===== config.mk =====
export PLATFORM = asap7
export DESIGN_NAME = scan_decoder
export DESIGN_NICKNAME = d
export VERILOG_FILES = /design/src/rtl/scan_decoder_pkg.sv /design/src/rtl/scan_decoder_dwell_timer.sv /design/src/rtl/scan_decoder.sv
export SDC_FILE = /design/constraint.sdc
export NUM_CORES = 1
export LEC_CHECK = 0
export BUFFER_PORTS_ARGS = -buffer_cell BUFx2_ASAP7_75t_R
export CORE_MARGIN = 2
export CORE_UTILIZATION = 50
export CORNER = TC
export CTS_BUF_LIST = BUFx4_ASAP7_75t_R BUFx8_ASAP7_75t_R
export CTS_CLUSTER_SIZE = 25
export DETAILED_ROUTE_END_ITERATION = 16
export PLACE_DENSITY = 0.72
export SYNTH_ARGS = -nofsm -noshare
export SYNTH_HDL_FRONTEND = slang
export SYNTH_SLANG_ARGS = --single-unit

===== constraint.sdc =====
# times in ps, capacitances in fF
create_clock -name i_clk -period 355 [get_ports i_clk]
set_input_delay 35.5 -clock i_clk [delete_from_list [all_inputs] [get_ports i_clk]]
set_output_delay 35.5 -clock i_clk [all_outputs]
set_load 3 [all_outputs]

===== src/rtl/scan_decoder_pkg.sv =====
// Shared definitions for scan_decoder.
// Holds the mode encodings carried on i_mode and the controller state type.
package scan_decoder_pkg;

  // Command modes
  localparam logic [1:0] MODE_ONEHOT = 2'b00;
  localparam logic [1:0] MODE_THERM  = 2'b01;
  localparam logic [1:0] MODE_SCAN   = 2'b10;
  localparam logic [1:0] MODE_OFF    = 2'b11;

  // Controller states
  typedef enum logic [1:0] {
    ST_IDLE = 2'd0,
    ST_HOLD = 2'd1,
    ST_SCAN = 2'd2
  } state_e;

endpackage


===== src/rtl/scan_decoder_dwell_timer.sv =====
// dwell_timer: loadable down-counter that paces the scan.
// Ports:
//   i_clk, i_rst_n  clock, asynchronous active-low reset
//   i_clr           force the count to zero (wins over load)
//   i_load          load i_load_val into the counter
//   i_load_val      value to load (hold cycles minus one)
//   i_en            counting enabled; o_done only asserted while enabled
//   o_done          high in the cycle where the count has reached zero
module dwell_timer #(
  parameter int DWELL_W = 8
) (
  input  logic               i_clk,
  input  logic               i_rst_n,
  input  logic               i_clr,
  input  logic               i_load,
  input  logic [DWELL_W-1:0] i_load_val,
  input  logic               i_en,
  output logic               o_done
);

  logic [DWELL_W-1:0] count_q;
  logic [DWELL_W-1:0] count_d;

  always_comb begin
    count_d = count_q;
    if (i_clr) begin
      count_d = '0;
    end else if (i_load) begin
      count_d = i_load_val;
    end else if (i_en && (count_q != '0)) begin
      count_d = count_q - DWELL_W'(1);
    end
  end

  always_ff @(posedge i_clk or negedge i_rst_n) begin
    if (!i_rst_n) begin
      count_q <= '0;
    end else begin
      count_q <= count_d;
    end
  end

  assign o_done = i_en && (count_q == '0);

endmodule


===== src/rtl/scan_decoder.sv =====
// scan_decoder: registered one-hot / thermometer / scanning decoder.
// Ports:
//   i_clk, i_rst_n  clock, asynchronous active-low reset
//   i_valid/o_ready command handshake (accept when both high at an edge)
//   i_code          start/target index
//   i_mode          00 one-hot, 01 thermometer, 10 scan, 11 off
//   i_dwell         scan hold time in cycles minus one
//   i_stop          return to idle (ignored while already idle)
//   o_data          decoded pattern, o_valid flags it, o_code is its index
module scan_decoder
  import scan_decoder_pkg::*;
#(
  parameter int CODE_W  = 3,
  parameter int OUT_N   = 2**CODE_W,
  parameter int DWELL_W = 8
) (
  input  logic               i_clk,
  input  logic               i_rst_n,
  input  logic               i_valid,
  output logic               o_ready,
  input  logic [CODE_W-1:0]  i_code,
  input  logic [1:0]         i_mode,
  input  logic [DWELL_W-1:0] i_dwell,
  input  logic               i_stop,
  output logic [OUT_N-1:0]   o_data,
  output logic               o_valid,
  output logic [CODE_W-1:0]  o_code
);

  state_e             state_q, state_d;
  logic [OUT_N-1:0]   data_q, data_d;
  logic               valid_q, valid_d;
  logic [CODE_W-1:0]  code_q, code_d;
  logic               ready_q, ready_d;
  logic [DWELL_W-1:0] dwell_q, dwell_d;

  logic               stop_eff;
  logic               accept;
  logic               tmr_done;
  logic               tmr_load;
  logic [DWELL_W-1:0] tmr_load_val;
  logic [OUT_N-1:0]   onehot;
  logic [OUT_N-1:0]   therm;

  // A stop only matters outside IDLE, and then it swallows any command.
  assign stop_eff = i_stop && (state_q != ST_IDLE);
  assign accept   = i_valid && ready_q && !stop_eff;

  assign onehot = OUT_N'(1) << i_code;

  for (genvar gi = 0; gi < OUT_N; gi++) begin : g_therm
    assign therm[gi] = (CODE_W'(gi) <= i_code);
  end

  dwell_timer #(.DWELL_W(DWELL_W)) u_dwell_timer (
    .i_clk      (i_clk),
    .i_rst_n    (i_rst_n),
    .i_clr      (stop_eff),
    .i_load     (tmr_load),
    .i_load_val (tmr_load_val),
    .i_en       (state_q == ST_SCAN),
    .o_done     (tmr_done)
  );

  // State register (outputs live alongside it so all are registered)
  always_ff @(posedge i_clk or negedge i_rst_n) begin
    if (!i_rst_n) begin
      state_q <= ST_IDLE;
      data_q  <= '0;
      valid_q <= 1'b0;
      code_q  <= '0;
      ready_q <= 1'b1;
      dwell_q <= '0;
    end else begin
      state_q <= state_d;
      data_q  <= data_d;
      valid_q <= valid_d;
      code_q  <= code_d;
      ready_q <= ready_d;
      dwell_q <= dwell_d;
    end
  end

  // Next-state logic
  always_comb begin
    state_d = state_q;
    if (stop_eff) begin
      state_d = ST_IDLE;
    end else if (accept) begin
      case (i_mode)
        MODE_ONEHOT: state_d = ST_HOLD;
        MODE_THERM:  state_d = ST_HOLD;
        MODE_SCAN:   state_d = ST_SCAN;
        default:     state_d = ST_IDLE;
      endcase
    end
  end

  // Output / datapath next values
  always_comb begin
    data_d       = data_q;
    valid_d      = valid_q;
    code_d       = code_q;
    dwell_d      = dwell_q;
    tmr_load     = 1'b0;
    tmr_load_val = dwell_q;
    if (stop_eff) begin
      data_d  = '0;
      valid_d = 1'b0;
      code_d  = '0;
    end else if (accept) begin
      dwell_d = i_dwell;
      case (i_mode)
        MODE_ONEHOT: begin
          data_d  = onehot;
          valid_d = 1'b1;
          code_d  = i_code;
        end
        MODE_THERM: begin
          data_d  = therm;
          valid_d = 1'b1;
          code_d  = i_code;
        end
        MODE_SCAN: begin
          data_d       = onehot;
          valid_d      = 1'b1;
          code_d       = i_code;
          tmr_load     = 1'b1;
          tmr_load_val = i_dwell;
        end
        default: begin
          data_d  = '0;
          valid_d = 1'b0;
          code_d  = '0;
        end
      endcase
    end else if ((state_q == ST_SCAN) && tmr_done) begin
      // Index wraps naturally since OUT_N == 2**CODE_W.
      data_d   = {data_q[OUT_N-2:0], data_q[OUT_N-1]};
      code_d   = code_q + CODE_W'(1);
      tmr_load = 1'b1;
    end
    ready_d = (state_d != ST_SCAN);
  end

  assign o_data  = data_q;
  assign o_valid = valid_q;
  assign o_code  = code_q;
  assign o_ready = ready_q;

endmodule


=== Word level (Yosys, flattened, before mapping) ===
Index checks and enable logic that the tools add are counted.

* Multiplexer cells: 23
* $add $sub $neg: 2
* Order comparisons: 7
* Eq/ne operators: 4
* Bitwise gates (word level): 1
* Reduce and logical (&&, ||, !) cells: 18
* Shift-type cells: 1

{| class="wikitable"
|+ Operator list
! cell !! number
|-
| 8-bit 2-to-1 mux || 8
|-
| 8-bit case mux with 2 select lines || 1
|-
| 3-bit less-or-equal comparator (first input constant) || 4
|-
| 3-bit 2-to-1 mux || 4
|-
| 8-bit zero test || 1
|-
| 8-bit nonzero test || 1
|-
| 1-bit by 3-bit left shift with 8-bit output (first input constant) || 1
|-
| 8-bit by 1-bit subtractor with 8-bit output (second input constant) || 1
|-
| 1-bit 2-to-1 mux || 7
|-
| 2-bit by 3-bit less-or-equal comparator with 1-bit output (first input constant) || 2
|-
| 1-bit logical AND || 6
|-
| 3-bit nonzero test || 2
|-
| 2-bit equality test (second input constant) || 2
|-
| 2-bit 2-to-1 mux || 2
|-
| 2-bit case mux with 2 select lines || 1
|-
| 2-bit nonzero test || 2
|-
| 2-bit OR reduction || 2
|-
| 3-bit by 1-bit adder with 3-bit output (second input constant) || 1
|-
| 1-bit by 3-bit less-or-equal comparator with 1-bit output (first input constant) || 1
|-
| 3-bit OR reduction || 1
|-
| 2-bit by 1-bit equality test with 1-bit output (second input constant) || 1
|-
| 2-bit zero test || 1
|-
| 2-bit inequality test (second input constant) || 1
|-
| 2-bit AND reduction || 1
|-
| 2 further kinds || 2
|}

* Register bits after elaboration: 31

=== Longest topological paths before layout ===
Gate-level depths: netlist of the first run.

* Depth after elaboration: 8
* Mapped depth: 6
* Mapped depth without buffers: 5

=== Modules after synthesis ===
Synthesis of the first run repeated with hierarchy kept, for this count alone.

* Cells, all modules: 228
* Area, all modules: 29.699 um2

{| class="wikitable"
|+ Modules (own cells, without submodules)
! module !! cells each !! instances !! area each (um2) !! seq. area each (um2)
|-
| scan_decoder || 163 || 1 || 21.374 || 8.719
|-
| dwell_timer || 65 || 1 || 8.325 || 3.033
|}

=== Least setup slack after synthesis of the first run ===
Ideal clock, no wire load.

* Kind: register -> register
* Start point: register state_q[0]
* End point: register u_dwell_timer.count_q[0]
* Arrival: 263.5 ps
* Buffers on the path: 1
* Data required time: 336.2 ps
* Clock period less this slack: 282.3 ps
* Stages on the path, launching flop included: 7
* Path slack: 72.7 ps
* Cell sequence: DFFASRHQNx1 NAND2x2 AOI211x1 NAND2x2 BUFx6f AND3x1 OA21x2

* Cells in the longest elaborated chain, start to end: 8
* Elaborated cells between the ends (all ways): 15

{| class="wikitable"
|+ RTL lines
! item !! RTL line !! source
|-
| start, declared || scan_decoder.sv:30 || <nowiki>state_e state_q, state_d;</nowiki>
|-
| start signal, assigned || scan_decoder.sv:75 || <nowiki>state_q <= state_d;</nowiki>
|-
| 2-bit equality test / 2-bit nonzero test (equally long branches) || scan_decoder.sv:61, scan_decoder.sv:137, scan_decoder.sv:46 ||
|-
| 1-bit logical AND (on tied branches) || scan_decoder_dwell_timer.sv:43, scan_decoder.sv:46 ||
|-
| 1-bit logical AND / 1-bit zero test (equally long branches) || scan_decoder.sv:137, scan_decoder.sv:47 ||
|-
| 1-bit 2-to-1 mux / 1-bit logical AND (equally long branches) || scan_decoder.sv:137, scan_decoder.sv:47 ||
|-
| 1-bit 2-to-1 mux || scan_decoder.sv:111 || <nowiki>end else if (accept) begin</nowiki>
|-
| 1-bit 2-to-1 mux || scan_decoder.sv:107 || <nowiki>if (stop_eff) begin</nowiki>
|-
| 8-bit 2-to-1 mux || scan_decoder_dwell_timer.sv:28 || <nowiki>end else if (i_load) begin</nowiki>
|-
| 8-bit 2-to-1 mux || scan_decoder_dwell_timer.sv:26 || <nowiki>if (i_clr) begin</nowiki>
|-
| end signal, assigned || scan_decoder_dwell_timer.sv:39 || <nowiki>count_q <= count_d;</nowiki>
|-
| end, declared || scan_decoder_dwell_timer.sv:21 || <nowiki>logic [DWELL_W-1:0] count_q;</nowiki>
|}

Several ways; a longest one is shown, not always the timed one.
A chain may end at the register's enable or synchronous reset.

=== Worst setup path after layout of the first run ===
* Start point: register u_dwell_timer.count_q[0]
* End point: register code_q[1], in the netlist o_code[1]

* Cells in the longest elaborated chain, start to end: 4

{| class="wikitable"
|+ RTL lines
! item !! RTL line !! source
|-
| 8-bit zero test || scan_decoder_dwell_timer.sv:43 || <nowiki>assign o_done = i_en && (count_q == '0);</nowiki>
|-
| 1-bit logical AND || scan_decoder_dwell_timer.sv:43 ||
|-
| 1-bit logical AND || scan_decoder.sv:137 || <nowiki>end else if ((state_q == ST_SCAN) && tmr_done) begin</nowiki>
|-
| 3-bit nonzero test (no source line) || - ||
|-
| end signal, assigned || scan_decoder.sv:78 || <nowiki>code_q <= code_d;</nowiki>
|-
| end, declared || scan_decoder.sv:33 || <nowiki>logic [CODE_W-1:0] code_q, code_d;</nowiki>
|}

Every way passes these cells.

==> qor.yml, run 1 <==
p_clk_frac: 0.130
yosys.area.top_type: "DFFASRHQNx1"
cts_setup_buffers: 0
crit_path_cell_trace: "AND5x2 -> AND4x2 -> AO21x1 -> AND2x2 -> AO22x2"
portBuffers: 29
synth_warnings: 1
pwr-share-seq: 0.362
fin_tns_setup_ps: 0
drive_above_1_share: 0.306
coreArea_sq_um: 55.5
synth_area_per_cell_sq_um: 0.139
post-route-period-util: 0.897
powerDensity_nw_per_um2: 14100
io_pins: 30
finalWirelength_um: 619
vias_per_cell: 7.02
pre_cts_ws_ps: 44.9
clockRootBuffer: "BUFx4"
drv_cap: 0
first_iter_violations: 60
grt_max_degree: 32
ys.flop_type: "DFFASRHQNx1"
slew_violations: 0
required_ps: 393
cts_buffers: 5
dieWidth_um: 11.7
grt_setup_unrepaired: "false"
postCtsHoldBufs: 0
place_congestion: 0.571
grt_pass1_wl_um: 981
ys_ff_latch: 31
syn_inst: 212
die_y_um: 11.7
antenna_cells: 0
synth_area_leaders: "DFFASRHQNx1 (40%), AO21x1 (8.6%), OA21x2 (4.1%), AND2x2 (3.8%), INVx1 (3.7%)"
crit_fanout: 10
worst_setup_path_start_kind: "flip-flop"
syn_area_sq_um: 29.6
cts.path.max_buffers: 2
finalCriticalPeriod_ps: 318
peakVddDrop_v: 0.00242
status: "complete, no violations"
yosysUniqueCellTypes: 35
p_sw_frac: 0.398
worst_pin_slew_ps: 135
remaining_drc_errors: 0
worst_slack_ps: 36.6
cts_resized: 0
relSlewSlack: 0.577
grt_usage: 0.0554
area_growth_pct: 17.1
cts_tree: "done"
final_cell_mix: "DFFASRHQNx1 (31), TIEHIx1 (31), BUFx2 (30)"
cts_sinks: 31
fin_util: 0.624
cpPeakStageDelay_ps: 84
cp_data_arrival_time_ps: 356
wl_per_cell_um: 1.90
p_leak_nw: 21.3
clk_pin_slew_ps: 19
die_area_sq_um: 137
finalSetupViolations: 0
finalInstanceArea_sq_um: 34.6
seq_area_frac_synth: 0.398
cp-end-kind: "flip-flop"
ant_nets: 0
critPathSlowestCell: "DFFASRHQNx1"
cts_htree_levels: 2
placed_cell_area_sq_um: 33.9
start_util: 0.532
fmax_mhz: 3140
p_sw_mw: 0.194
layout.nets: 289
dr_total_vias: 2280
whs_ps: 1.55
dp_hpwl_um: 464
dr.pass1.iters: 3
comb_power_share: 0.508
hp-class: "in2async"
fin_skew_ps: 3.20
synthArstFlopShare: 1.00
clkLatencyLatePin_ps: 54
internal_power_mw: 0.293
path_class: "reg2reg"
hold_viol: 0
placementRows: 27
yosysTopAreaCellShare: 0.398
grt_pass1_vias: 1970
overflow: 0
through the flow:
step                      power, mW  instances
final                         0.488        325
after global routing          0.507        325
after CTS                     0.489        324
after detailed placement      0.426        318
after global placement        0.425        318
after floorplan               0.380        242
path summary, 6_finish.rpt:
path                                                from         end  slack, ps  depth (start not counted)
worst max-delay path            u_dwell_timer.count_q[0]   o_code[1]         37                          5
worst max register to register  u_dwell_timer.count_q[0]   o_code[1]         37                          5
min in group i_clk                            i_dwell[2]  dwell_q[2]          3                          2
worst min-delay path                             i_rst_n  dwell_q[3]          2                          1
max in group asynchronous                        i_rst_n     o_ready        288                          1
worst min register to register                 o_data[2]   o_data[2]         66                          1
power by group through the flow:
stage	Combinational, mW	Sequential, mW	Clock, mW
2_1_floorplan	0.204	0.176	0
3_3_place_gp	0.246	0.179	0
3_5_place_dp	0.247	0.179	0
4_1_cts	0.248	0.176	0.0644
5_1_grt	0.260	0.179	0.0682
6_report	0.247	0.177	0.0635
metal layers:
| metal | up-vias | routed length (um) | global-route usage | share of wire |
|---|---|---|---|---|
| M1 | 846 | - | - | - |
| M2 | 1259 | 234 | 0.129 | 0.38 |
| M3 | 146 | 292 | 0.103 | 0.47 |
| M4 | 29 | 60 | 0.0201 | 0.097 |
| M5 | 0 | 30 | 0.0198 | 0.048 |
| M6 | 0 | 0 | 0 | 0 |
| M7 | - | 0 | 0 | 0 |
sequential cells by signal, summed over array words and instances (netlist names):
name	count
dwell_q	8
o_code	3
o_data	8
o_ready	1
o_valid	1
state_q	2
u_dwell_timer.count_q	8
area by class of cell:
class                      count  area (sq um)
tap                           54          1.57
tie                           31          1.36
clock buffer                   6         0.612
timing repair buffer          33          2.45
multi-input combinational    144          15.7
fill                         318          20.9
inverter                      26          1.15
sequential                    31          11.8
synth_stat cells, types with 2 or more instances:
master and instances:
AND4x1 5, AO32x1 7, AOI21x1 7, AOI22x1 2, BUFx6f 2, NAND2x2 2
AO22x2 3, AND2x2 13, AO221x1 3, NOR2x1 11, OA211x2 5, NAND2x1 7
DFFASRHQNx1 31, AOI211x1 5, OR3x1 4, OAI21x1 6, AO211x2 2, OAI22x1 3
INVx1 25, OA21x2 12, AO21x1 29, AND3x1 9, BUFx2 7
worst max-delay path, delay by kind of cell (launching register included):
family | cells | cell delay (ps)
and+or+nand+nor | 3 | 140
DFF | 1 | 84
AOI/OAI and AO/OA | 2 | 77
cells by family after synthesis:
family                    Yosys count  share of synthesized area
and+or+nand+nor                    57                      0.191
DFF                                31                      0.398
AOI/OAI and AO/OA                  86                      0.335
other                               1                    0.00148
buffers and inverters              36                     0.0691
xor gates and xnor gates            1                    0.00543
Power figures use the tool's default switching activity.
==> run 2: changes to the inputs <==
==> constraint.sdc (replaced) <==
# times in ps, capacitances in fF
create_clock -name i_clk -period 360 [get_ports i_clk]
set_input_delay 36 -clock i_clk [delete_from_list [all_inputs] [get_ports i_clk]]
set_output_delay 36 -clock i_clk [all_outputs]
set_load 3 [all_outputs]
==> run 2 against run 1 <==
Effect of this change: count of clock-buffer cells in the layout rose by 2; utilization rose by 0.34 points; critical path depth did not move; die area did not move; clock power rose by 30%; maximum frequency rose by 0.77%; global-route usage fell by 0.066 points; routed wire length fell by 0.81%; hold slack got worse by 0.19 ps; sequential share of layout area fell by 0.18 points; clock skew barely moved; critical path type unchanged; largest power group unchanged.
==> qor.yml, run 2 (same netlist as run 1, synthesis figures left out) <==
status: "complete, no violations"
worst_setup_path_start_kind: "flip-flop"
die_y_um: 11.7  # unchanged
grt_pass1_wl_um: 971  # -1.0%
cp.depth: 5  # unchanged
start_util: 0.532  # unchanged
nFillCells: 310  # -2.5%
cts_buffers: 5  # unchanged
drv_cap: 0  # unchanged
p_sw_mw: 0.193  # -0.43%
die_area_sq_um: 137  # unchanged
dp_hpwl_um: 457  # -1.5%
io_pins: 30  # unchanged
internal_power_mw: 0.306  # +4.2%
pwr-share-seq: 0.354  # -0.008
cp-end-kind: "flip-flop"
ant_nets: 0  # unchanged
drive_above_1_share: 0.306  # unchanged
grt_setup_unrepaired: "false"
cpPeakStageDelay_ps: 83  # about the same
finalCriticalPeriod_ps: 316  # -2.42 ps
crit_family: "simple AND/OR/NAND/NOR gates"
first_iter_violations: 31  # -48%
cts_tree: "done"
whs_ps: 1.36  # -0.187 ps
dr.pass1.iters: 3  # unchanged
cts_sinks: 31  # unchanged
grt_max_degree: 32  # unchanged
remaining_drc_errors: 0  # unchanged
finalInstanceArea_sq_um: 34.8  # +0.55%
placed_cell_area_sq_um: 33.8  # -0.26%
wl_per_cell_um: 1.89  # -0.81%
clk_pin_slew_ps: 19  # about the same
clkLatencyLatePin_ps: 54  # about the same
dieWidth_um: 11.7  # unchanged
crit_fanout: 10  # unchanged
cp_data_arrival_time_ps: 354  # -2 ps
finalSetupViolations: 0  # unchanged
final_cell_mix: "DFFASRHQNx1 (31), TIEHIx1 (31), AO21x1 (29), BUFx2 (29), INVx1 (25)"
slew_violations: 0  # unchanged
p_clk_frac: 0.166  # +0.036
post-route-period-util: 0.878  # -0.0192
finalWirelength_um: 614  # -0.81%
worstSetupEndpoint: "o_code[1]"
hold_viol: 0  # unchanged
cts_resized: 0  # unchanged
antenna_cells: 0  # unchanged
crit_start: "u_dwell_timer.count_q[0]"
peakVddDrop_v: 0.00278  # +15%
cp_num_buf_inv: 0  # unchanged
required_ps: 398  # +6 ps
r2r_cells: 5  # unchanged
layout.nets: 287  # -0.69%
cts_htree_levels: 2  # unchanged
worst_r2r_endpoint: "o_code[1]"
finalNonFillerCells: 325  # unchanged
p_total_mw: 0.499  # +2.3%
worst_slack_ps: 44.1  # +7.42 ps
worst_pin_slew_ps: 138  # +2.47 ps
dp.cells: 317  # -0.31%
place_congestion: 0.565  # -1.1%
hp-class: "in2async"
portBuffers: 29  # unchanged
regToRegSetupSlack_ps: 44  # +7 ps
p_leak_nw: 21.5  # +1.2%
path_class: "reg2reg"
vias_per_cell: 6.84  # -2.5%
critPathSlowestCell: "DFFASRHQNx1"
pre_cts_ws_ps: 49.8  # +4.84 ps
r2r-start: "u_dwell_timer.count_q[0]"
fin_tns_setup_ps: 0  # unchanged
cts_setup_buffers: 0  # unchanged
powerDensity_nw_per_um2: 14300  # +1.8%
dr_total_vias: 2224  # -2.5%
fin_util: 0.627  # +0.00341
clockRootBuffer: "BUFx4"
relSlewSlack: 0.569  # -0.00773
postCtsHoldBufs: 0  # unchanged
coreArea_sq_um: 55.5  # unchanged
fin_skew_ps: 3.17  # -0.0233 ps
overflow: 0  # unchanged
crit_path_cell_trace: "AND5x2 -> AND4x2 -> AO21x1 -> AND2x2 -> AO22x2"
placementRows: 27  # unchanged
grt_usage: 0.0548  # -0.000661
area_growth_pct: 17.8
fmax_mhz: 3170  # +0.77%
cts.path.max_buffers: 2  # unchanged
comb_power_share: 0.480  # -0.028
p_sw_frac: 0.387  # -0.0107
grt_pass1_vias: 1999  # +1.5%
==> run 2: cell count changes in the layout (fill, tap and decap cells not counted) <==
cell and delta:
BUFx8 +2, BUFx2 -1, BUFx3 -1
==> run 2: worst min path at each step <==
stage,startpoint,to,slack (ps),cells after the start
2_1_floorplan,i_rst_n,o_ready,9,0
3_3_place_gp,i_dwell[4],dwell_q[4],62,2
3_5_place_dp,i_dwell[4],dwell_q[4],62,2
4_1_cts,i_dwell[4],dwell_q[4],2,2
5_1_grt,i_rst_n,dwell_q[3],0.01,1
6_report,i_rst_n,dwell_q[5],1,1
==> run 2: worst reg2reg max path, stage delays in order, from the launching register on <==
cell and delay (ps):
DFFASRHQNx1 83, AND5x2 54, AND4x2 48, AO21x1 53
AND2x2 39, AO22x2 24
==> run 2: cell type report <==
class                      count  area (sq um)  share of cell area
multi-input combinational    144          15.7               0.452
tie                           31          1.36              0.0390
sequential                    31          11.8               0.338
tap                           54          1.57              0.0452
timing repair buffer          31          2.29              0.0658
clock buffer                   8         0.962              0.0276
inverter                      26          1.15              0.0331
==> run 2: power groups by stage <==
stage	registers, mW	logic, mW	clock network [mW]
floorplan	0.174	0.201	0
global placement	0.179	0.238	0
detailed placement	0.179	0.239	0
CTS	0.176	0.240	0.0835
global route	0.179	0.251	0.0877
finish	0.177	0.240	0.0828
==> run 2: routing by layer <==
metal	vias up	global-route usage	wire length [um]
M7	-	0	0
M6	0	0	0
M5	0	0.0189	29
M4	26	0.0181	63
M3	132	0.105	285
M2	1222	0.125	235
M1	844	-	-
